`src/rtl/ccc_reset_sequencer_pkg.sv`:
```
// Shared types and constants for the CCC PLL supervisor / reset sequencer.
package ccc_seq_pkg;

    typedef enum logic [2:0] {
        PWRDN,
        WAIT_LOCK,
        FILTER,
        RELEASE,
        RUN,
        FAULT
    } seq_state_e;

    localparam int unsigned LOSS_W = 8;
    localparam logic [LOSS_W-1:0] LOSS_SAT = '1;

    function automatic int unsigned max4(input int unsigned a, input int unsigned b,
                                         input int unsigned c, input int unsigned d);
        int unsigned m;
        m = a;
        if (b > m) m = b;
        if (c > m) m = c;
        if (d > m) m = d;
        return m;
    endfunction

    function automatic logic [LOSS_W-1:0] sat_inc(input logic [LOSS_W-1:0] v);
        return (v == LOSS_SAT) ? v : v + 1'b1;
    endfunction

endpackage

```
`src/rtl/ccc_reset_sequencer_if.sv`:
```
// Control/status bundle between the reset sequencer and the CCC / clock-domain consumers.
interface ccc_reset_sequencer_if #(
    parameter int unsigned NUM_OUT = 4
) ();

    logic                            PLL_LOCK;
    logic                            RESTART;
    logic [NUM_OUT-1:0]              EN_MASK;
    logic                            PLL_POWERDOWN_N;
    logic [NUM_OUT-1:0]              OUT_RESET;
    logic                            READY;
    logic                            FAULT;
    logic [ccc_seq_pkg::LOSS_W-1:0]  LOSS_COUNT;

    modport master (
        input  PLL_LOCK, RESTART, EN_MASK,
        output PLL_POWERDOWN_N, OUT_RESET, READY, FAULT, LOSS_COUNT
    );

    modport slave (
        output PLL_LOCK, RESTART, EN_MASK,
        input  PLL_POWERDOWN_N, OUT_RESET, READY, FAULT, LOSS_COUNT
    );

endinterface

```
`src/rtl/ccc_reset_sequencer_bit_sync2.sv`:
```
// Two-flop synchroniser for a single asynchronous level, with selectable reset value.
module bit_sync2 #(
    parameter logic RESET_VAL = 1'b0
) (
    input  logic clk,
    input  logic rst,
    input  logic d,
    output logic q
);

    logic [1:0] sync_q;
    logic [1:0] sync_d;

    always_comb begin
        sync_d = {sync_q[0], d};
    end

    always_ff @(posedge clk) begin
        if (rst) begin
            sync_q <= {2{RESET_VAL}};
        end else begin
            sync_q <= sync_d;
        end
    end

    assign q = sync_q[1];

endmodule

```
`src/rtl/ccc_reset_sequencer.sv`:
```
// PLL supervisor and staggered per-domain reset release for the fabric CCC.
module ccc_reset_sequencer
    import ccc_seq_pkg::*;
#(
    parameter int unsigned NUM_OUT      = 4,
    parameter int unsigned PD_CYCLES    = 16,
    parameter int unsigned LOCK_FILTER  = 64,
    parameter int unsigned STAGGER      = 8,
    parameter int unsigned LOCK_TIMEOUT = 1000,
    parameter int unsigned MAX_RETRY    = 3
) (
    input  logic                   CLK,
    input  logic                   RESET,
    ccc_reset_sequencer_if.master  bus
);

    localparam int unsigned TW = $clog2(max4(PD_CYCLES, LOCK_FILTER, STAGGER, LOCK_TIMEOUT)) + 1;
    localparam int unsigned SW = (NUM_OUT > 1) ? $clog2(NUM_OUT) : 1;
    localparam int unsigned RW = $clog2(MAX_RETRY + 1);

    localparam logic [TW-1:0] PD_LAST   = TW'(PD_CYCLES - 1);
    localparam logic [TW-1:0] FILT_LAST = TW'(LOCK_FILTER - 1);
    localparam logic [TW-1:0] STAG_LAST = TW'(STAGGER - 1);
    localparam logic [TW-1:0] TO_LAST   = TW'(LOCK_TIMEOUT - 1);
    localparam logic [SW-1:0] SLOT_LAST = SW'(NUM_OUT - 1);
    localparam logic [RW-1:0] RETRY_MAX = RW'(MAX_RETRY);

    logic lock_s;

    seq_state_e          state_q,   state_d;
    logic [TW-1:0]       timer_q,   timer_d;
    logic [SW-1:0]       slot_q,    slot_d;
    logic [RW-1:0]       retry_q,   retry_d;
    logic                pd_n_q,    pd_n_d;
    logic [NUM_OUT-1:0]  out_rst_q, out_rst_d;
    logic                ready_q,   ready_d;
    logic                fault_q,   fault_d;
    logic [LOSS_W-1:0]   loss_q,    loss_d;
    logic [RW-1:0]       retry_inc;

    bit_sync2 #(.RESET_VAL(1'b0)) u_lock_sync (
        .clk (CLK),
        .rst (RESET),
        .d   (bus.PLL_LOCK),
        .q   (lock_s)
    );

    always_comb begin
        state_d   = state_q;
        timer_d   = timer_q;
        slot_d    = slot_q;
        retry_d   = retry_q;
        pd_n_d    = pd_n_q;
        out_rst_d = out_rst_q;
        ready_d   = ready_q;
        fault_d   = fault_q;
        loss_d    = loss_q;
        retry_inc = retry_q + 1'b1;

        if (bus.RESTART) begin
            state_d   = PWRDN;
            timer_d   = '0;
            slot_d    = '0;
            retry_d   = '0;
            pd_n_d    = 1'b0;
            out_rst_d = '1;
            ready_d   = 1'b0;
            fault_d   = 1'b0;
        end else begin
            unique case (state_q)
                PWRDN: begin
                    pd_n_d = 1'b0;
                    if (timer_q == PD_LAST) begin
                        state_d = WAIT_LOCK;
                        timer_d = '0;
                        pd_n_d  = 1'b1;
                    end else begin
                        timer_d = timer_q + 1'b1;
                    end
                end
                WAIT_LOCK: begin
                    // Timeout outranks a lock that arrives on the same edge.
                    if (timer_q == TO_LAST) begin
                        retry_d = retry_inc;
                        timer_d = '0;
                        pd_n_d  = 1'b0;
                        if (retry_inc == RETRY_MAX) begin
                            state_d = FAULT;
                            fault_d = 1'b1;
                        end else begin
                            state_d = PWRDN;
                        end
                    end else if (lock_s) begin
                        state_d = FILTER;
                        timer_d = '0;
                    end else begin
                        timer_d = timer_q + 1'b1;
                    end
                end
                FILTER: begin
                    if (!lock_s) begin
                        state_d = WAIT_LOCK;
                        timer_d = '0;
                    end else if (timer_q == FILT_LAST) begin
                        state_d = RELEASE;
                        timer_d = '0;
                        slot_d  = '0;
                    end else begin
                        timer_d = timer_q + 1'b1;
                    end
                end
                RELEASE, RUN: begin
                    if (!lock_s) begin
                        state_d   = WAIT_LOCK;
                        timer_d   = '0;
                        out_rst_d = '1;
                        ready_d   = 1'b0;
                        loss_d    = sat_inc(loss_q);
                    end else if (state_q == RELEASE) begin
                        // Masked slots still take their interval so release timing is mask-independent.
                        if (timer_q == STAG_LAST) begin
                            timer_d = '0;
                            if (bus.EN_MASK[slot_q]) out_rst_d[slot_q] = 1'b0;
                            if (slot_q == SLOT_LAST) begin
                                state_d = RUN;
                                ready_d = 1'b1;
                            end else begin
                                slot_d = slot_q + 1'b1;
                            end
                        end else begin
                            timer_d = timer_q + 1'b1;
                        end
                    end
                end
                FAULT: begin
                    pd_n_d    = 1'b0;
                    out_rst_d = '1;
                    ready_d   = 1'b0;
                    fault_d   = 1'b1;
                end
                default: begin
                    state_d   = PWRDN;
                    timer_d   = '0;
                    pd_n_d    = 1'b0;
                    out_rst_d = '1;
                    ready_d   = 1'b0;
                end
            endcase
        end
    end

    always_ff @(posedge CLK) begin
        if (RESET) begin
            state_q   <= PWRDN;
            timer_q   <= '0;
            slot_q    <= '0;
            retry_q   <= '0;
            pd_n_q    <= 1'b0;
            out_rst_q <= '1;
            ready_q   <= 1'b0;
            fault_q   <= 1'b0;
            loss_q    <= '0;
        end else begin
            state_q   <= state_d;
            timer_q   <= timer_d;
            slot_q    <= slot_d;
            retry_q   <= retry_d;
            pd_n_q    <= pd_n_d;
            out_rst_q <= out_rst_d;
            ready_q   <= ready_d;
            fault_q   <= fault_d;
            loss_q    <= loss_d;
        end
    end

    assign bus.PLL_POWERDOWN_N = pd_n_q;
    assign bus.OUT_RESET       = out_rst_q;
    assign bus.READY           = ready_q;
    assign bus.FAULT           = fault_q;
    assign bus.LOSS_COUNT      = loss_q;

endmodule

```
`src/flat_wrapper.sv`:
```
// flat-port wrapper written by rule: the top's interface ports become plain ports
module ccc_reset_sequencer_flat import ccc_seq_pkg::*;
#(
    parameter int unsigned NUM_OUT      = 4,
    parameter int unsigned PD_CYCLES    = 16,
    parameter int unsigned LOCK_FILTER  = 64,
    parameter int unsigned STAGGER      = 8,
    parameter int unsigned LOCK_TIMEOUT = 1000,
    parameter int unsigned MAX_RETRY    = 3
)
  (CLK, RESET, bus_PLL_LOCK, bus_RESTART, bus_EN_MASK, bus_PLL_POWERDOWN_N, bus_OUT_RESET, bus_READY, bus_FAULT, bus_LOSS_COUNT);
  ccc_reset_sequencer_if #(.NUM_OUT(NUM_OUT)) bus_i ();
  input  logic CLK;
  input  logic RESET;
  input wire logic [$bits(bus_i.PLL_LOCK)-1:0] bus_PLL_LOCK;
  input wire logic [$bits(bus_i.RESTART)-1:0] bus_RESTART;
  input wire logic [$bits(bus_i.EN_MASK)-1:0] bus_EN_MASK;
  output wire logic [$bits(bus_i.PLL_POWERDOWN_N)-1:0] bus_PLL_POWERDOWN_N;
  output wire logic [$bits(bus_i.OUT_RESET)-1:0] bus_OUT_RESET;
  output wire logic [$bits(bus_i.READY)-1:0] bus_READY;
  output wire logic [$bits(bus_i.FAULT)-1:0] bus_FAULT;
  output wire logic [$bits(bus_i.LOSS_COUNT)-1:0] bus_LOSS_COUNT;
  assign bus_i.PLL_LOCK = bus_PLL_LOCK;
  assign bus_i.RESTART = bus_RESTART;
  assign bus_i.EN_MASK = bus_EN_MASK;
  assign bus_PLL_POWERDOWN_N = bus_i.PLL_POWERDOWN_N;
  assign bus_OUT_RESET = bus_i.OUT_RESET;
  assign bus_READY = bus_i.READY;
  assign bus_FAULT = bus_i.FAULT;
  assign bus_LOSS_COUNT = bus_i.LOSS_COUNT;
  ccc_reset_sequencer #(.NUM_OUT(NUM_OUT), .PD_CYCLES(PD_CYCLES), .LOCK_FILTER(LOCK_FILTER), .STAGGER(STAGGER), .LOCK_TIMEOUT(LOCK_TIMEOUT), .MAX_RETRY(MAX_RETRY)) u_core (.CLK(CLK), .RESET(RESET), .bus(bus_i));
endmodule
```
`config.mk`:
```
export PLATFORM = ihp-sg13g2
export DESIGN_NAME = ccc_reset_sequencer_flat
export DESIGN_NICKNAME = d
export VERILOG_FILES = /design/src/rtl/ccc_reset_sequencer_pkg.sv /design/src/rtl/ccc_reset_sequencer_if.sv /design/src/rtl/ccc_reset_sequencer_bit_sync2.sv /design/src/rtl/ccc_reset_sequencer.sv /design/src/flat_wrapper.sv
export SDC_FILE = /design/constraint.sdc
export NUM_CORES = 1
export LEC_CHECK = 0
export BUFFER_PORTS_ARGS = -buffer_cell sg13g2_buf_2
export CELL_PAD_IN_SITES_DETAIL_PLACEMENT = 1
export CELL_PAD_IN_SITES_GLOBAL_PLACEMENT = 1
export CORE_UTILIZATION = 50
export DETAILED_ROUTE_END_ITERATION = 6
export MAX_ROUTING_LAYER = Metal4
export PLACE_DENSITY = 0.83
export RECOVER_POWER = 25
export SLEW_MARGIN = 20
export SYNTH_ARGS = -nofsm -noshare
export SYNTH_HDL_FRONTEND = slang
export SYNTH_SLANG_ARGS = --single-unit
```
`constraint.sdc`:
```
create_clock -name CLK -period 2.8 [get_ports CLK]
set_clock_uncertainty 0.2 [all_clocks]
set_input_delay 0.56 -clock CLK [delete_from_list [all_inputs] [get_ports CLK]]
set_output_delay 0.56 -clock CLK [all_outputs]
set_load 0.01 [all_outputs]
```
* Word level (Yosys, flattened, before mapping)
Index checks and enable logic that the tools add are counted.
** Storage, ports and cells
- Register bits after elaboration :: 35
- Output and inout port bits :: 15
** Cells by class
- Add/subtract/negate cells :: 4
- Magnitude comparators :: 2
- Equality and inequality tests :: 27
- Mux-type cells :: 47
- Bitwise operators :: 8
- Reductions and logical operators :: 17
** Operators with widths (count)
- 11-bit 2-to-1 mux :: 8
- 11-bit case mux with 5 select lines :: 1
- 3-bit 2-to-1 mux :: 10
- 3-bit by 2-bit != test with 1-bit output (second input constant) :: 6
- 4-bit 2-to-1 mux :: 4
- 3-bit case mux with 5 select lines :: 1
- 7-bit AND reduction :: 2
- 2-bit 2-to-1 mux :: 6
- 2-bit by 1-bit != test with 1-bit output (second input constant) :: 6
- 4-bit AND reduction :: 3
- 11-bit by 1-bit adder with 11-bit output (second input constant) :: 1
- 11-bit by 10-bit equality test with 1-bit output (second input constant) :: 1
- 11-bit by 3-bit equality test with 1-bit output (second input constant) :: 1
- 11-bit by 4-bit equality test with 1-bit output (second input constant) :: 1
- 11-bit by 6-bit equality test with 1-bit output (second input constant) :: 1
- 1-bit 2-to-1 mux :: 10
- 8-bit by 1-bit adder with 8-bit output (second input constant) :: 1
- 8-bit equality test (second input constant) :: 1
- 4-bit case mux with 2 select lines :: 1
- 3-bit by 2-bit equality test with 1-bit output (second input constant) :: 2
- 3-bit equality test (second input constant) :: 2
- 2-bit != test (second input constant) :: 3
- 1-bit NOT :: 6
- 2-bit AND reduction :: 3
- other kinds (18) :: 24

* Longest topological paths before layout
Gate-level depths: netlist (run 1).
- Word-level depth :: 11
- Depth in mapped cells :: 7

* By module
Synthesis (run 1) repeated with hierarchy kept, for this count alone.
** Unflattened totals
- Cells, all modules :: 263
- Area total of the unflattened synthesis :: 3900.7 um^2
** Modules (own cells, without submodules)
- ccc_reset_sequencer :: instances 1, cells each 258, area each 3777.3 um^2, sequential area each 1616.6 um^2
- bit_sync2 :: instances 1, cells each 5, area each 123.4 um^2, sequential area each 98.0 um^2

* Worst setup path after synthesis (run 1)
OpenSTA, ideal clock, no wires.
- Path type :: input port to flip-flop
- From :: input bus_RESTART
- To :: register u_core.loss_q[6] (netlist: u_core.bus.LOSS_COUNT[6])
- Library setup time :: 126 ps
- Data arrival time :: 1174 ps
- Path slack :: 1301 ps
- Stages :: 4
- Cell sequence :: or2_1 -> nor4_1 -> and4_1 -> nor3_1
** Between the ends
- Cells in the longest elaborated chain, start to end :: 2
** RTL lines
- start: declaration :: RTL line flat_wrapper.sv:16 : input wire logic [$bits(bus_i.RESTART)-1:0] bus_RESTART;
- 1-bit NOT (no source line)
- 4-bit AND reduction (no source line)
- end signal: assignment :: RTL line ccc_reset_sequencer.sv:172 : loss_q <= loss_d;
- end: declaration :: RTL line ccc_reset_sequencer.sv:38 : logic [LOSS_W-1:0] loss_q, loss_d;
Every way passes these cells.
A chain may end at the register's enable or synchronous reset.

* Worst setup path in the final report (run 1)
- From :: register u_core.state_q[2]
- To :: register u_core.state_q[1]
** Between the ends
- Cells in the longest elaborated chain, start to end :: 4
** RTL lines
- start: declaration :: RTL line ccc_reset_sequencer.sv:30 : seq_state_e state_q, state_d;
- start signal: assignment :: RTL line ccc_reset_sequencer.sv:164 : state_q <= state_d;
- 3-bit equality test / 3-bit by 2-bit equality test with 1-bit output (equally long branches) :: RTL line ccc_reset_sequencer.sv:70, ccc_reset_sequencer.sv:119
- 2-bit OR reduction :: RTL line ccc_reset_sequencer.sv:70 : unique case (state_q)
- 3-bit by 2-bit != test with 1-bit output (no source line)
- 7-bit AND reduction (no source line)
Several ways; a longest one is shown, not always the timed one.

==> results.py, run 1 <==
metrics = {
    "critical_path": {
        "criticalPathCategory": "register to register",
        "r2r_slack_ps": 1080,
        "r2r-end": "u_core.state_q[1]",
        "startpoint_type": "register",
        "cp-end-kind": "register",
        "crit_fanout": 7,
        "r2r-start": "u_core.state_q[2]",
        "r2r_cells": 8,
        "required_ps": 2690,
        "arrival_ps": 1620,
    },
    "drt": {
        "firstDrtPassIters": 4,
        "via_count": 1735,
        "drtIter0Drc": 108,
        "wirelength_mm": 6.809,
        "drc": 0,
        "wl_per_cell_um": 21.82,
        "drt-vias-per-instance": 5.561,
        "drtAntennaViolNets": 0,
    },
    "timing": {
        "finalSetupTns_ps": 0,
        "setup_viol": 0,
        "final-max-slew-violation-count": 0,
        "maxSlewHeadroom_pct": 85.54,
        "fmax_ghz": 0.5807,
        "worst_slew_pin_slew_ps": 362.6,
        "min_period_over_period_pct": 61.50,
        "min_period_ps": 1722,
        "drv_fanout": 0,
        "rsz0062_at_grt": "false",
        "finalHoldViolCount": 0,
        "fin_ws_ps": 1078,
    },
    "clock_network": {
        "cts_root_buf": "buf_4",
        "cts_tree": "done",
        "clkTransAtPathRegs_ps": 40,
        "cts_resized": 0,
        "cts_sinks": 35,
        "numCtsBuffers": 9,
        "clk_latency_ps": 220,
        "cts_setup_buffers": 0,
        "cts_buffer_depth": 2,
        "hold_buffers": 0,
        "ctsHtreeMaxLevel": 3,
    },
    "power": {
        "ir_worst_vdd_mv": 1.691,
        "power_density_nw_per_um2": 219.7,
        "power.leakage_nw": 155.3,
    },
    "synthesis": {
        "synth-main-ff-cell": "dfrbpq_1",
        "synth_seq_area_share_pct": 46.88,
        "synthMostInstantiatedCell": "nor2_1",
        "synth_common_cells": "36 x nor2_1, 35 x dfrbpq_1, 18 x a21oi_1, 17 x nand2_1, 17 x o21ai_1",
        "ys_top_cells_by_area": "dfrbpq_1 47%, nor2_1 7.1%, a21oi_1 4.5%, o21ai_1 4.2%, xor2_1 3.6%",
        "avgSynthCellArea_um2": 15.18,
        "ys_ff_latch": 35,
        "yosys.area.top_type": "dfrbpq_1",
        "netlist.area_leader.share_pct": 46.88,
        "yosysWarnings": 1,
        "synthCells": 241,
        "synth.distinct_cells": 30,
        "netlist_area_um2": 3658,
    },
    "place": {
        "gp_congestion": 0.6193,
        "dp_hpwl_mm": 5.524,
        "place_ws_ps": 1084,
        "io_buffers": 22,
        "place_area_um2": 4104,
    },
    "global_route": {
        "antenna_found_initial": 0,
        "grt.overflow.total": 0,
        "grt_max_degree": 9,
        "grt_use_total_pct": 9.911,
        "grt_pass1_wl_mm": 11.30,
        "grt_pass1_vias": 1893,
    },
    "floorplan": {
        "dieArea_um2": 14530,
        "die_y_um": 120.5,
        "core_area_um2": 7065,
        "ios": 23,
        "die_width_um": 120.5,
        "start_util_pct": 51.77,
        "n_tap_cell": 0,
        "rows": 22,
    },
    "min_path": {
        "worstHoldStart": "u_core.u_lock_sync.sync_q[0]",
        "hold_end": "u_core.u_lock_sync.sync_q[1]",
        "min_path_type": "register to register",
        "min_path_cells": 1,
    },
    "cells_and_area": {
        "final_area_um2": 4242,
        "seqCellArea_um2": 1715,
        "nFillCells": 511,
        "antenna_cells": 0,
        "layout.nets": 317,
        "drive_gt1_share_pct": 7.051,
        "syn_to_final_growth_pct": 15.97,
        "multiInputGateArea_um2": 1794,
    },
    "outcome": {
        "status": "finished clean",
    },
    "flow_run": {
        "maxCapViolCount": 0,
    },
}
[stage by stage]
| step | hold WS [ps] | utilization [%] | instances | power [mW] |
|---|---|---|---|---|
| 2_1_floorplan | 46.36 | - | 275 | 0.6934 |
| 3_3_place_gp | 60.22 | 58.09 | 298 | 0.6999 |
| 3_5_place_dp | 67.50 | 58.09 | 298 | 0.7006 |
| 4_1_cts | 77.44 | 60.32 | 312 | 0.9408 |
| 5_1_grt | 89.25 | 60.04 | 312 | 0.9660 |
| 6_report | 74.64 | 60.04 | 312 | 0.9321 |
[cell type report]
| type | instances | share of cell area, % |
|---|---|---|
| Clock inverter | 5 | 0.6416 |
| Inverter | 14 | 1.796 |
| Sequential cell | 35 | 40.42 |
| Multi-Input combinational cell | 183 | 42.30 |
| Clock buffer | 9 | 3.080 |
| Timing Repair Buffer | 31 | 5.774 |
| Tie cell | 35 | 5.988 |
[per-layer routing]
layer,GRT usage (%),wire [µm]
Metal2,19.10,3892
Metal3,10.46,2760
Metal4,0,155
Metal5,-,0
[worst max-delay path, cell delays in order, from the launching register on]
cell and delay [ps]:
dfrbpq_1 190, buf_1 160, buf_1 150, nor2b_1 50, a22oi_1 180, nor2b_1 100
a221oi_1 320, nand4_1 180, o21ai_1 60
[power by group]
| part | total, mW | internal (mW) | switching, mW |
|---|---|---|---|
| clock | 0.239 | 0.123 | 0.116 |
| combinational | 0.0220 | 0.00712 | 0.0149 |
| sequential | 0.671 | 0.670 | 0.00177 |
[cells in the final DEF (no fill, tap or decap), drive strengths merged]
cell type   n
a22oi       2
xor2        9
nand3b      1
nor2b      14
or4         1
nand3      11
tiehi      35
and3        1
nand2      17
a21o        3
a221oi      2
nand2b      5
inv        19
mux4        1
o21ai      17
or3         1
nor4        9
and4        2
nor2       36
mux2        2
buf        40
nor3        7
and2        4
dfrbpq     35
nand4       7
xnor2       7
or2         6
a21oi      18
[flip-flops by register name, indices dropped and copies added (netlist names)]
signal	cells
u_core.bus.FAULT	1
u_core.bus.LOSS_COUNT	8
u_core.bus.OUT_RESET	4
u_core.bus.PLL_POWERDOWN_N	1
u_core.bus.READY	1
u_core.retry_q	2
u_core.slot_q	2
u_core.state_q	3
u_core.timer_q	11
u_core.u_lock_sync.sync_q	2
[cell families (layout without fill, tap and decap cells)]
logic type	count (synthesis)	in the layout	synth area share, %
AO/OA/AOI/OAI	42	42	11.11
XOR/XNOR	16	16	6.349
buffers and inverters	22	59	3.869
flip-flops	35	35	46.88
multiplexers	3	3	2.034
other	1	35	0.1984
AND/OR/NAND/NOR	122	122	29.56
[worst max-delay path by stage]
stage                                 start                        to  cells after the start
after floorplan                 bus_RESTART  u_core.bus.LOSS_COUNT[6]                      4
after global placement                RESET   u_core.bus.OUT_RESET[0]                      5
after detailed placement              RESET   u_core.bus.OUT_RESET[2]                      5
after CTS                 u_core.state_q[1]  u_core.bus.LOSS_COUNT[4]                      7
after global routing      u_core.timer_q[7]         u_core.state_q[1]                      6
final                     u_core.state_q[2]         u_core.state_q[1]                      8
Power figures use the tool's default switching activity.
==> inputs of run 2 (changes only) <==
- ABC_AREA: unset -> 1
- CORE_UTILIZATION: 50 -> 41
- PLACE_DENSITY: 0.83 -> 0.73
- clock period: 2.8 -> 1.45 ns (I/O delays scaled with it)
==> run 2 against run 1 <==
  * Routed wire length increased by 11%
  * Combinational power is 110% higher
  * Sequential power is 94% higher
  * First-iteration DRC count up 0.93%
  * Largest cell class unchanged
  * Worst hold slack got worse by 56 ps
  * Clock power rose by 100%
  * Critical path type unchanged
  * Die area increased by 17%
  * Flip-flop and latch count is the same
  * Register-to-register slack lost 1000 ps
  * Largest power group unchanged
  * Area after synthesis up 1.6%
  * Highest routed layer unchanged
==> results.py, run 2 <==
metrics = {
    "outcome": {
        "status": "finished clean",
    },
    "synthesis": {
        "ys_top_cells_by_area": "dfrbpq_1 46%, nand2_1 8.4%, nor2_1 7.8%, nand3_1 5.1%, a21oi_1 4.9%",
        "synth_common_cells": "43 x nand2_1, 40 x nor2_1, 35 x dfrbpq_1, 29 x inv_1, 21 x nand3_1",
        "synth-main-ff-cell": "dfrbpq_1",
        "yosys.area.top_type": "dfrbpq_1",
        "yosysWarnings": 1,
        "synth_seq_area_share_pct": 46.12,
        "synth.distinct_cells": 24,
        "netlist.area_leader.share_pct": 46.12,
        "synthCells": 273,
        "avgSynthCellArea_um2": 13.62,
        "ys_ff_latch": 35,
        "synthMostInstantiatedCell": "nand2_1",
        "netlist_area_um2": 3718,
    },
    "timing": {
        "fmax_ghz": 0.7176,
        "min_period_over_period_pct": 96.11,
        "maxSlewHeadroom_pct": 90.35,
        "fin_ws_ps": 56.44,
        "holdWs_ps": 18.53,
        "rsz0062_at_grt": "true",
        "finalHoldViolCount": 0,
        "drv_fanout": 0,
        "min_period_ps": 1394,
        "worst_slew_pin_slew_ps": 242.0,
        "final-max-slew-violation-count": 0,
        "setup_viol": 0,
    },
    "flow_run": {
        "maxCapViolCount": 0,
    },
    "power": {
        "ir_worst_vdd_mv": 6.323,
        "power.leakage_nw": 219.5,
        "power_density_nw_per_um2": 390.8,
        "fin_total_pwr_mw": 1.821,
    },
    "global_route": {
        "grt.overflow.total": 0,
        "grt_use_total_pct": 8.670,
        "grt_pass1_wl_mm": 12.11,
        "antenna_found_initial": 0,
        "grt_max_degree": 9,
        "grt_pass1_vias": 2078,
    },
    "clock_network": {
        "ctsHtreeMaxLevel": 3,
        "clk_latency_ps": 220,
        "cts_tree": "done",
        "cts_root_buf": "buf_4",
        "cts_buffer_depth": 2,
        "cts_sinks": 35,
        "numCtsBuffers": 9,
        "clkTransAtPathRegs_ps": 40,
        "hold_buffers": 0,
    },
    "cells_and_area": {
        "largest_reg_flops": 11,
        "nFillCells": 649,
        "drive_gt1_share_pct": 22.49,
        "layout_common_cells": "40 x buf_1, 35 x tiehi, 34 x inv_1, 34 x nand2_1, 33 x nor2_1",
        "layout_commonest_cell": "buf_1",
        "layout.nets": 383,
        "syn_to_final_growth_pct": 25.33,
        "antenna_cells": 0,
        "top_register": "u_core.timer_q",
    },
    "place": {
        "dp_hpwl_mm": 5.918,
        "place_ws_ps": 33.09,
        "io_buffers": 22,
        "gp_congestion": 0.5926,
    },
    "floorplan": {
        "n_tap_cell": 0,
        "die_width_um": 130.2,
        "die_y_um": 130.2,
        "core_area_um2": 8578,
        "start_util_pct": 43.34,
        "rows": 24,
        "dieArea_um2": 16960,
        "ios": 23,
    },
    "critical_path": {
        "crit_fanout": 6,
        "r2r_slack_ps": 60,
        "r2r-end": "u_core.slot_q[1]",
        "criticalPathCategory": "register to register",
        "cp-end-kind": "register",
        "required_ps": 1350,
        "r2r_cells": 10,
        "arrival_ps": 1290,
        "r2r-start": "u_core.state_q[2]",
        "startpoint_type": "register",
    },
    "min_path": {
        "hold_end": "u_core.u_lock_sync.sync_q[0]",
        "worstHoldStart": "bus_PLL_LOCK",
        "min_path_cells": 2,
        "min_path_type": "input port to register",
    },
    "drt": {
        "drtAntennaViolNets": 0,
        "drc": 0,
        "firstDrtPassIters": 4,
        "drtIter0Drc": 109,
        "drt-vias-per-instance": 5.159,
        "wl_per_cell_um": 20.07,
        "wirelength_mm": 7.586,
        "via_count": 1950,
    },
}
## run 2: worst max path at each step
stage,cells past startpoint,start,endpoint
2_1_floorplan,10,u_core.state_q[2],u_core.bus.LOSS_COUNT[4]
3_3_place_gp,11,u_core.state_q[2],u_core.slot_q[0]
3_5_place_dp,10,u_core.timer_q[10],u_core.bus.OUT_RESET[0]
4_1_cts,11,u_core.timer_q[0],u_core.state_q[0]
5_1_grt,10,u_core.state_q[2],u_core.slot_q[1]
6_report,10,u_core.state_q[2],u_core.slot_q[1]
## run 2: final cells by class
| type | count | area, µm² | area share (%) |
|---|---|---|---|
| clock buffers | 9 | 130.6 | 2.804 |
| clock inverters | 5 | 27.22 | 0.5841 |
| tie cells | 35 | 254.0 | 5.452 |
| flip-flops and latches | 35 | 1731 | 37.15 |
| multi-input cells | 202 | 1858 | 39.88 |
| inverters | 34 | 205.0 | 4.400 |
| repair buffers | 58 | 453.6 | 9.735 |
## run 2: timing repair
| item | in CTS | in global routing |
|---|---|---|
| pin swaps | 0 | 17 |
| setup endpoints to repair | 2 | 22 |
| setup buffers | 0 | 11 |
| gates resized for setup | 1 | 31 |
## run 2: worst max-delay path: stages, from the launching register on
cell	delay (ps)
dfrbpq_2	220
inv_8	40
nor2_2	80
nand2_2	80
o21ai_1	100
inv_2	70
buf_1	80
buf_1	90
nor3_1	100
nand4_1	140
a21oi_1	80
## run 2: per-layer routing
metal	track usage (%)	up-vias	routed length, µm
Metal5	-	-	0
Metal3	9.362	17	3095
Metal1	-	1082	-
Metal4	0.08221	0	84
Metal2	16.33	851	4406
## run 2: cell families after synthesis
group / Yosys count / synth area share, %
other: 1 / 0.1952
AOI/OAI and AO/OA: 41 / 10.34
and+or+nand+nor: 161 / 37.63
buffers and inverters: 35 / 5.710
DFF: 35 / 46.12
## run 2: report_power, final
| group | total, mW | switching (mW) | internal, mW |
|---|---|---|---|
| combinational | 0.0465 | 0.0314 | 0.0151 |
| clock | 0.479 | 0.241 | 0.238 |
| sequential | 1.30 | 0.00151 | 1.29 |
## run 2: stage by stage
stage	setup TNS [ps]	util, %	cell area (µm²)	cells
6_report	0	54.31	4659	378
5_1_grt	-269.5	54.31	4659	378
4_1_cts	0	52.47	4502	367
3_5_place_dp	0	50.59	4340	353
3_3_place_gp	0	50.59	4340	353
2_1_floorplan	0	-	3964	307
==> inputs of run 3 (changes only) <==
- CAP_MARGIN: unset -> 5
- CORE_ASPECT_RATIO: unset -> 0.6
==> run 3 against run 2 <==
  * Global-route usage barely moved
  * Routed wire length grew 2.4%
  * Design area rose by 3.1%
  * Critical path type unchanged
  * Worst hold slack improved by 45 ps
  * First-iteration DRC count decreased by 35%
  * Cell count rose by 3.4%
  * Maximum frequency down 1.5%
  * Power fell by 0.42%
  * Sequential share of layout area is 1.2 points lower
==> results.py, run 3 (same netlist as run 2, synthesis figures left out) <==
metrics = {
    "timing": {
        "final-max-slew-violation-count": 0,
        "worst_slew_pin_slew_ps": 232.1,
        "finalHoldViolCount": 0,
        "fmax_ghz": 0.7066,
        "setup_viol": 0,
        "min_period_over_period_pct": 97.60,
        "maxSlewHeadroom_pct": 90.75,
        "rsz0062_at_grt": "true",
        "min_period_ps": 1415,
        "drv_fanout": 0,
    },
    "critical_path": {
        "r2r-end": "u_core.timer_q[7]",
        "arrival_ps": 1310,
        "required_ps": 1350,
        "crit_chain": "inv_8 -> nor2_2 -> buf_1 -> o21ai_1 -> inv_2 -> nor2_2 -> and2_1 -> o21ai_1 -> nor2_1",
        "r2r-start": "u_core.state_q[2]",
        "crit_slowest_cell": "dfrbpq_2",
        "startpoint_type": "register",
        "cp-end-kind": "register",
        "criticalPathCategory": "register to register",
        "crit_fanout": 7,
        "critPathMaxStageDelay_ps": 220,
        "r2r_cells": 9,
        "r2r_slack_ps": 30,
    },
    "cells_and_area": {
        "antenna_cells": 0,
        "layout_common_cells": "49 x buf_1, 35 x tiehi, 33 x inv_1",
        "syn_to_final_growth_pct": 29.23,
        "top_register": "u_core.timer_q",
        "layout.nets": 396,
        "layout_commonest_cell": "buf_1",
        "instances_no_fill": 391,
        "final_area_um2": 4805,
        "largest_reg_flops": 11,
        "drive_gt1_share_pct": 24.04,
    },
    "drt": {
        "drtAntennaViolNets": 0,
        "drc": 0,
        "via_count": 2018,
        "wirelength_mm": 7.769,
        "wl_per_cell_um": 19.87,
        "firstDrtPassIters": 4,
        "drt-vias-per-instance": 5.161,
        "drtIter0Drc": 71,
    },
    "floorplan": {
        "n_tap_cell": 0,
        "ios": 23,
        "core_area_um2": 8791,
        "die_y_um": 108.8,
        "dieArea_um2": 17180,
        "rows": 19,
        "die_width_um": 157.9,
        "start_util_pct": 42.29,
    },
    "global_route": {
        "grt_pass1_vias": 2266,
        "grt_max_degree": 9,
        "antenna_found_initial": 0,
        "grt_use_total_pct": 8.688,
        "grt.overflow.total": 0,
        "grt_pass1_wl_mm": 12.45,
    },
    "clock_network": {
        "clkTransAtPathRegs_ps": 40,
        "cts_tree": "done",
        "ctsHtreeMaxLevel": 3,
        "cts_sinks": 35,
        "cts_buffer_depth": 2,
        "cts_root_buf": "buf_4",
        "clk_latency_ps": 230,
        "numCtsBuffers": 9,
    },
    "place": {
        "place_area_um2": 4384,
        "numPlacedInstances": 358,
        "io_buffers": 22,
        "gp_congestion": 0.5853,
        "dp_hpwl_mm": 6.126,
    },
    "outcome": {
        "status": "finished clean",
    },
    "flow_run": {
        "maxCapViolCount": 0,
    },
    "min_path": {
        "worstHoldStart": "u_core.u_lock_sync.sync_q[0]",
        "hold_end": "u_core.u_lock_sync.sync_q[1]",
        "min_path_cells": 1,
        "min_path_type": "register to register",
    },
    "power": {
        "power.leakage_nw": 224.3,
        "fin_total_pwr_mw": 1.813,
        "power_density_nw_per_um2": 377.4,
        "ir_worst_vdd_mv": 5.507,
    },
}
==> run 3: area by class of cell <==
cell class	count	area (µm²)
multi-input cells	202	1891
clock inverters	5	27.22
tie cells	35	254.0
clock buffers	9	130.6
inverters	34	206.8
fillers	667	3986
repair buffers	71	567.9
flip-flops and latches	35	1727
==> run 3: worst max-delay path by stage <==
| stage | start | endpoint | slack, ps | depth (start not counted) |
|---|---|---|---|---|
| final | u_core.state_q[2] | u_core.timer_q[7] | 30 | 9 |
| after global placement | u_core.state_q[0] | u_core.bus.LOSS_COUNT[1] | 7 | 8 |
| after CTS | u_core.timer_q[3] | u_core.timer_q[7] | 9 | 7 |
| after floorplan | u_core.state_q[2] | u_core.bus.LOSS_COUNT[4] | 160 | 10 |
| after detailed placement | u_core.state_q[2] | u_core.bus.LOSS_COUNT[1] | -10 | 10 |
| after global routing | u_core.timer_q[1] | u_core.timer_q[7] | -70 | 7 |
==> run 3: timing repair <==
item	CTS	global route
setup endpoints to repair	7	30
endpoints found under the hold margin	0	1
setup buffers	1	17
hold buffers	0	1
pin swaps	2	15
gates resized for setup	1	37
==> run 3: stage by stage <==
step	setup TNS, ps	hold WS (ps)	util, %	setup slack, ps
5_1_grt	-433.7	72.89	54.65	-74.24
2_1_floorplan	0	43.16	-	160.8
3_5_place_dp	-13.34	55.30	49.87	-13.34
4_1_cts	0	3.260	51.79	8.986
6_report	0	63.58	54.65	34.87
3_3_place_gp	0	49.04	49.87	6.593
==> run 3: per-layer routing <==
metal   vias up  routed length (µm)  global-route usage (%)
Metal4        0                  63                       0
Metal1     1114                   -                       -
Metal2      889                3832                   12.85
Metal3       15                3873                   12.33
Metal5        -                   0                       -
==> run 3: critical path: cells and delay by family (launching register included) <==
kind                   cells  cell delay [ps]
flip-flops                 1              220
buffers and inverters      3              290
AND/OR/NAND/NOR            4              410
AO/OA/AOI/OAI              2              180
==> run 3: where the power goes <==
| part | switching, mW | internal (mW) | total, mW |
|---|---|---|---|
| Clock | 0.234 | 0.237 | 0.471 |
| Sequential | 0.00141 | 1.29 | 1.30 |
| Combinational | 0.0304 | 0.0164 | 0.0468 |
| Total | 0.266 | 1.55 | 1.81 |
